## src/rtl/traffic_phase_ctrl.sv

```systemverilog
// NS/EW phase sequencer with 1 s countdown and shift-add-3 BCD display converter.
// Define TRAFFIC_ALLRED_EN to insert all-red clearance phases AR1/AR2.
module traffic_phase_ctrl #(
    parameter int TICK_DIV   = 50_000_000,
    parameter int NS_GREEN_S = 30,
    parameter int EW_GREEN_S = 20,
    parameter int YELLOW_S   = 3,
    parameter int ALLRED_S   = 2
) (
    input  logic       clk,
    input  logic       rst,
    input  logic       run,
    output logic [2:0] ns_light,
    output logic [2:0] ew_light,
    output logic [7:0] remain,
    output logic [7:0] bcd_out,
    output logic       bcd_valid
);

    localparam int PW = (TICK_DIV > 1) ? $clog2(TICK_DIV) : 1;
    localparam logic [PW-1:0] PRESC_MAX = PW'(TICK_DIV - 1);
    localparam logic [7:0] D_NSG = 8'(NS_GREEN_S);
    localparam logic [7:0] D_EWG = 8'(EW_GREEN_S);
    localparam logic [7:0] D_Y   = 8'(YELLOW_S);
`ifdef TRAFFIC_ALLRED_EN
    localparam logic [7:0] D_AR  = 8'(ALLRED_S);
`endif

    if (TICK_DIV < 16) begin : g_bad_tick
        $error("TICK_DIV must be >= 16");
    end
    if (NS_GREEN_S < 1 || NS_GREEN_S > 99) begin : g_bad_nsg
        $error("NS_GREEN_S out of range 1..99");
    end
    if (EW_GREEN_S < 1 || EW_GREEN_S > 99) begin : g_bad_ewg
        $error("EW_GREEN_S out of range 1..99");
    end
    if (YELLOW_S < 1 || YELLOW_S > 99) begin : g_bad_y
        $error("YELLOW_S out of range 1..99");
    end
    if (ALLRED_S < 1 || ALLRED_S > 99) begin : g_bad_ar
        $error("ALLRED_S out of range 1..99");
    end

`ifdef TRAFFIC_ALLRED_EN
    typedef enum logic [2:0] {
        PH_NS_G, PH_NS_Y, PH_AR1, PH_EW_G, PH_EW_Y, PH_AR2
    } phase_t;
`else
    typedef enum logic [1:0] {
        PH_NS_G, PH_NS_Y, PH_EW_G, PH_EW_Y
    } phase_t;
`endif

    typedef enum logic {CV_IDLE, CV_SHIFT} cv_t;

    phase_t        r_phase;
    phase_t        w_phase_next;
    logic [PW-1:0] r_presc;
    logic [PW-1:0] w_presc_next;
    logic [7:0]    r_remain;
    logic [7:0]    w_remain_next;
    logic [2:0]    r_ns;
    logic [2:0]    r_ew;
    logic [2:0]    w_ns_next;
    logic [2:0]    w_ew_next;
    logic          w_tick;

    cv_t           r_cv_state;
    cv_t           w_cv_next;
    logic          r_start;
    logic [15:0]   r_scratch;
    logic [15:0]   w_scr_next;
    logic [15:0]   w_adj;
    logic [15:0]   w_shift;
    logic [2:0]    r_cnt;
    logic [2:0]    w_cnt_next;
    logic [7:0]    r_bcd;
    logic [7:0]    w_bcd_next;
    logic          r_valid;
    logic          w_valid_next;

    always_comb begin
        w_tick        = run && (r_presc == PRESC_MAX);
        w_presc_next  = r_presc;
        w_phase_next  = r_phase;
        w_remain_next = r_remain;
        if (run) begin
            w_presc_next = w_tick ? '0 : r_presc + PW'(1);
        end
        if (w_tick) begin
            if (r_remain > 8'd1) begin
                w_remain_next = r_remain - 8'd1;
            end else begin
                unique case (r_phase)
                    PH_NS_G: begin
                        w_phase_next  = PH_NS_Y;
                        w_remain_next = D_Y;
                    end
`ifdef TRAFFIC_ALLRED_EN
                    PH_NS_Y: begin
                        w_phase_next  = PH_AR1;
                        w_remain_next = D_AR;
                    end
                    PH_AR1: begin
                        w_phase_next  = PH_EW_G;
                        w_remain_next = D_EWG;
                    end
                    PH_EW_Y: begin
                        w_phase_next  = PH_AR2;
                        w_remain_next = D_AR;
                    end
                    PH_AR2: begin
                        w_phase_next  = PH_NS_G;
                        w_remain_next = D_NSG;
                    end
`else
                    PH_NS_Y: begin
                        w_phase_next  = PH_EW_G;
                        w_remain_next = D_EWG;
                    end
                    PH_EW_Y: begin
                        w_phase_next  = PH_NS_G;
                        w_remain_next = D_NSG;
                    end
`endif
                    PH_EW_G: begin
                        w_phase_next  = PH_EW_Y;
                        w_remain_next = D_Y;
                    end
                    default: begin
                        w_phase_next  = PH_NS_G;
                        w_remain_next = D_NSG;
                    end
                endcase
            end
        end
    end

    // Lamps decode from the next phase so they register on the phase edge.
    always_comb begin
        w_ns_next = 3'b100;
        w_ew_next = 3'b100;
        unique case (w_phase_next)
            PH_NS_G: w_ns_next = 3'b001;
            PH_NS_Y: w_ns_next = 3'b010;
            PH_EW_G: w_ew_next = 3'b001;
            PH_EW_Y: w_ew_next = 3'b010;
            default: ;
        endcase
    end

    always_ff @(posedge clk) begin
        if (rst) begin
            r_phase  <= PH_NS_G;
            r_presc  <= '0;
            r_remain <= D_NSG;
            r_ns     <= 3'b001;
            r_ew     <= 3'b100;
        end else begin
            r_phase  <= w_phase_next;
            r_presc  <= w_presc_next;
            r_remain <= w_remain_next;
            r_ns     <= w_ns_next;
            r_ew     <= w_ew_next;
        end
    end

    always_comb begin
        w_cv_next    = r_cv_state;
        w_scr_next   = r_scratch;
        w_cnt_next   = r_cnt;
        w_bcd_next   = r_bcd;
        w_valid_next = r_valid;
        w_adj        = r_scratch;
        if (r_scratch[11:8] >= 4'd5) begin
            w_adj[11:8] = r_scratch[11:8] + 4'd3;
        end
        if (r_scratch[15:12] >= 4'd5) begin
            w_adj[15:12] = r_scratch[15:12] + 4'd3;
        end
        w_shift = {w_adj[14:0], 1'b0};
        if (r_start) begin
            w_cv_next    = CV_SHIFT;
            w_scr_next   = {8'h00, r_remain};
            w_cnt_next   = 3'd0;
            w_valid_next = 1'b0;
        end else if (r_cv_state == CV_SHIFT) begin
            w_scr_next = w_shift;
            w_cnt_next = r_cnt + 3'd1;
            if (r_cnt == 3'd7) begin
                w_cv_next    = CV_IDLE;
                w_bcd_next   = w_shift[15:8];
                w_valid_next = 1'b1;
            end
        end
    end

    // r_start is the load request; reset arms it so release converts.
    always_ff @(posedge clk) begin
        if (rst) begin
            r_cv_state <= CV_IDLE;
            r_start    <= 1'b1;
            r_scratch  <= '0;
            r_cnt      <= '0;
            r_bcd      <= 8'h00;
            r_valid    <= 1'b0;
        end else begin
            r_cv_state <= w_cv_next;
            r_start    <= (w_remain_next != r_remain);
            r_scratch  <= w_scr_next;
            r_cnt      <= w_cnt_next;
            r_bcd      <= w_bcd_next;
            r_valid    <= w_valid_next;
        end
    end

    assign ns_light  = r_ns;
    assign ew_light  = r_ew;
    assign remain    = r_remain;
    assign bcd_out   = r_bcd;
    assign bcd_valid = r_valid;

endmodule

```

## config.mk

```make
export PLATFORM = asap7
export DESIGN_NAME = traffic_phase_ctrl
export DESIGN_NICKNAME = d
export VERILOG_FILES = /design/src/rtl/traffic_phase_ctrl.sv
export SDC_FILE = /design/constraint.sdc
export NUM_CORES = 1
export LEC_CHECK = 0
export BUFFER_PORTS_ARGS = -buffer_cell BUFx4_ASAP7_75t_R
export CAP_MARGIN = 25
export CORE_ASPECT_RATIO = 1.75
export CORE_MARGIN = 2
export CORE_UTILIZATION = 54
export CORNER = BC
export DETAILED_ROUTE_END_ITERATION = 12
export PLACE_DENSITY = 0.84
export SLEW_MARGIN = 20
export SYNTH_ARGS = -nofsm -noshare
export SYNTH_HDL_FRONTEND = slang
export SYNTH_SLANG_ARGS = --single-unit
```

## constraint.sdc

```tcl
# times in ps, capacitances in fF
create_clock -name clk -period 230 [get_ports clk]
set_input_delay 23 -clock clk [delete_from_list [all_inputs] [get_ports clk]]
set_output_delay 23 -clock clk [all_outputs]
set_load 2 [all_outputs]
```

==> results.md <==
* Largest net degree at the start of global routing at 26
* Maximum vdd ir drop at 2924 uV
* CP arrival at 265 ps
* CTS tree: done
* Critical-path maximum fanout at 14
* Reg-to-reg endpoint: r_presc[22]
* Crit end category: flip-flop
* Std-Cell Rows at 46
* Worst R2R Setup Slack at 10 ps
* Placed Instances at 500
* Reg2reg start: r_presc[7]
* Die area at 189.2 um^2
* # Max-Cap Violations at 0
* HP Class: input port to flip-flop
* Critical path class: flip-flop to flip-flop
* DP HPWL at 698.5 um
* Core area at 89.87 um^2
* Clk sink count at 71
* Number of global-route vias before repair at 3310
* CTS buffer count at 9
* Layout cell share with drive strength beyond 1 at 37.83%
* Total grt overflow at 0
* Hold Path Stages at 2
* Reg2reg path depth at 6
* Tot Pwr at 834.2 uW
* Ant. Diodes at 0
* # setup viols final at 0
* Initial DRC count at 91
* Warning count from the yosys run at 1
* Worst Max-Slew Pin Slew at 76.66 ps
* Critical Path RT at 275 ps
* Initial Util at 55.89%
* CTS Buffer Depth at 2
* CP Launch Type: flip-flop
* Post-Synthesis Cells at 377
* Drt pass-1 iters at 4
* Final nets at 422
* Most frequent cells in the layout: DFFHQNx1 (71), INVx1 (40), BUFx4 (34), AND2x2 (27), BUFx3 (25)
* Final setup margin at 9.818 ps
* H-tree depth at 3
* Drt via density at 6.503
* All-Layer GR Usage at 6.075%
* Synth unique cells at 31
* Clock latency on the worst-skew pair at 47 ps
* Register area share after synthesis at 41.22%
* LEAKAGE at 0.03832 uW
* RSZ-0062 raised after global routing: false
* Commonest non-fill, non-tap cell in the layout: DFFHQNx1
* Worst Hold End: r_phase[1]
* Syn Nets at 380
* Min Tclk post-route at 220.2 ps
* First-pass GRT wire length at 1.480 mm
* Final Slew Violations at 0
* Clock slew at reported path FFs at 16 ps
* Routed length per instance at 1.769 um
* Place WS at 8.879 ps
* Status: finished, final reports clean
* Mapped Area at 50.23 um^2
* Relative slew slack at 76.04%
* Die Ht at 16.76 um
* Fin cells at 515
* Core Util, Final at 64.21%
* Total number of vias at 3349
* Number of setup buffers added after CTS at 0
* # IOs at 26
* Final setup skew at 3.132 ps
* GPL Wtd Cong at 0.5472
* DIE WIDTH at 11.29 um
* Cell Pwr Density at 14460 nW/um^2
* Yosys reg bits at 71
* Antenna Violating Nets Remaining at 0
* Area growth syn-to-layout at 14.89%
* Cts hold-fix bufs at 0
* Maximum clock rate at 4.542 GHz
* Port bufs at 25
* DR DRC count at 0
* Min-delay src: rst
* Clock Root Buffer: BUFx4
* Syn_area_per_cell at 0.1332 um^2
* Post-Route WL at 911 um
* Final hold violations at 0
* Post-CTS Resized at 0
* Final period util at 95.73%
* Setup tns final at 0 ps
worst max path at each step:
stage                  endpoint  slack [ps]  depth (start not counted)  startpoint
global placement    r_presc[13]          13                          6  r_presc[7]
detailed placement  r_presc[22]           9                          6  r_presc[7]
CTS                 r_presc[22]          11                          6  r_presc[7]
global route        r_presc[22]           3                          6  r_presc[7]
finish              r_presc[22]          10                          6  r_presc[7]
floorplan           r_presc[23]         0.8                          7  r_presc[9]
logic make-up (layout without fill, tap and decap cells):
group           after synthesis  after routing  synth area share, %
flops                        71             71                41.22
buf+inv                      59            105                6.473
compound gates               70             70                16.75
simple gates                156            156                28.82
xor+xnor                     21             21                6.734
cell usage after synthesis:
library cell	n	share of area, %
OA21x2	3	0.61
AO221x1	2	0.58
AND5x1	5	1.2
NOR2x1	9	1.6
OAI22x1	2	0.58
INVx1	40	3.5
OA211x2	22	5.1
NAND3x1	2	0.64
DFFHQNx1	71	41
XNOR2x2	10	3.2
OAI21x1	10	2.3
NAND2x1	24	4.2
OR2x2	21	3.7
BUFx2	15	2.2
AND3x1	24	4.2
AO21x1	14	2.4
AND3x2	1	0.20
AOI211x1	10	3.5
AOI21x1	4	0.93
XNOR2x1	1	0.35
NOR3x1	2	0.64
OR5x1	2	0.46
XOR2x2	10	3.2
AO32x1	3	0.70
BUFx6f	1	0.29
AND2x4	1	0.29
AND2x2	27	4.7
OR4x1	13	2.6
AND4x1	5	1.0
OR3x1	20	3.5
BUFx3	3	0.52
sequential cells by signal, summed over array words and instances, names as in the netlist, 2 cells and up:
register	count
r_scratch	16
ns_light	2
r_phase	2
r_presc	26
r_cnt	3
bcd_out	8
remain	8
ew_light	3
through the flow:
| stage | area, um^2 | hold slack, ps |
|---|---|---|
| 2_1_floorplan | 50.23 | 35.23 |
| 3_3_place_gp | 56.15 | 36.25 |
| 3_5_place_dp | 56.15 | 36.88 |
| 4_1_cts | 57.71 | 1.036 |
| 5_1_grt | 57.71 | 1.773 |
| 6_report | 57.71 | 4.032 |
report_power, final:
part,leakage (uW),internal [uW],switching [uW]
clock,0.00117,155,154
sequential,0.0114,471,5.55
combinational,0.0257,21.0,28.0
worst max-delay path, stage by stage (launching register included):
cell,delay (ps)
DFFHQNx1,50
AND2x2,18
AND5x1,31
AND4x1,30
BUFx3,22
NOR2x1,35
AND2x2,29
metal layers:
metal  track usage, %  routed length (um)  vias up
M1                  -                   -     1376
M2              10.14                 289     1804
M3              14.84                 544      137
M4              1.787                  51       32
M5              2.108                  24        0
M6                  0                   0        0
M7                  0                   0        -
layout make-up:
| class | instances | area (um^2) |
|---|---|---|
| Fill cell | 482 | 32.16 |
| Multi-Input combinational cell | 247 | 26.27 |
| Sequential cell | 71 | 20.70 |
| Timing Repair Buffer | 50 | 4.739 |
| Tap cell | 92 | 2.683 |
| Inverter | 40 | 1.750 |
| Clock buffer | 15 | 1.560 |
Note: power is estimated with default switching activity, not from simulation.
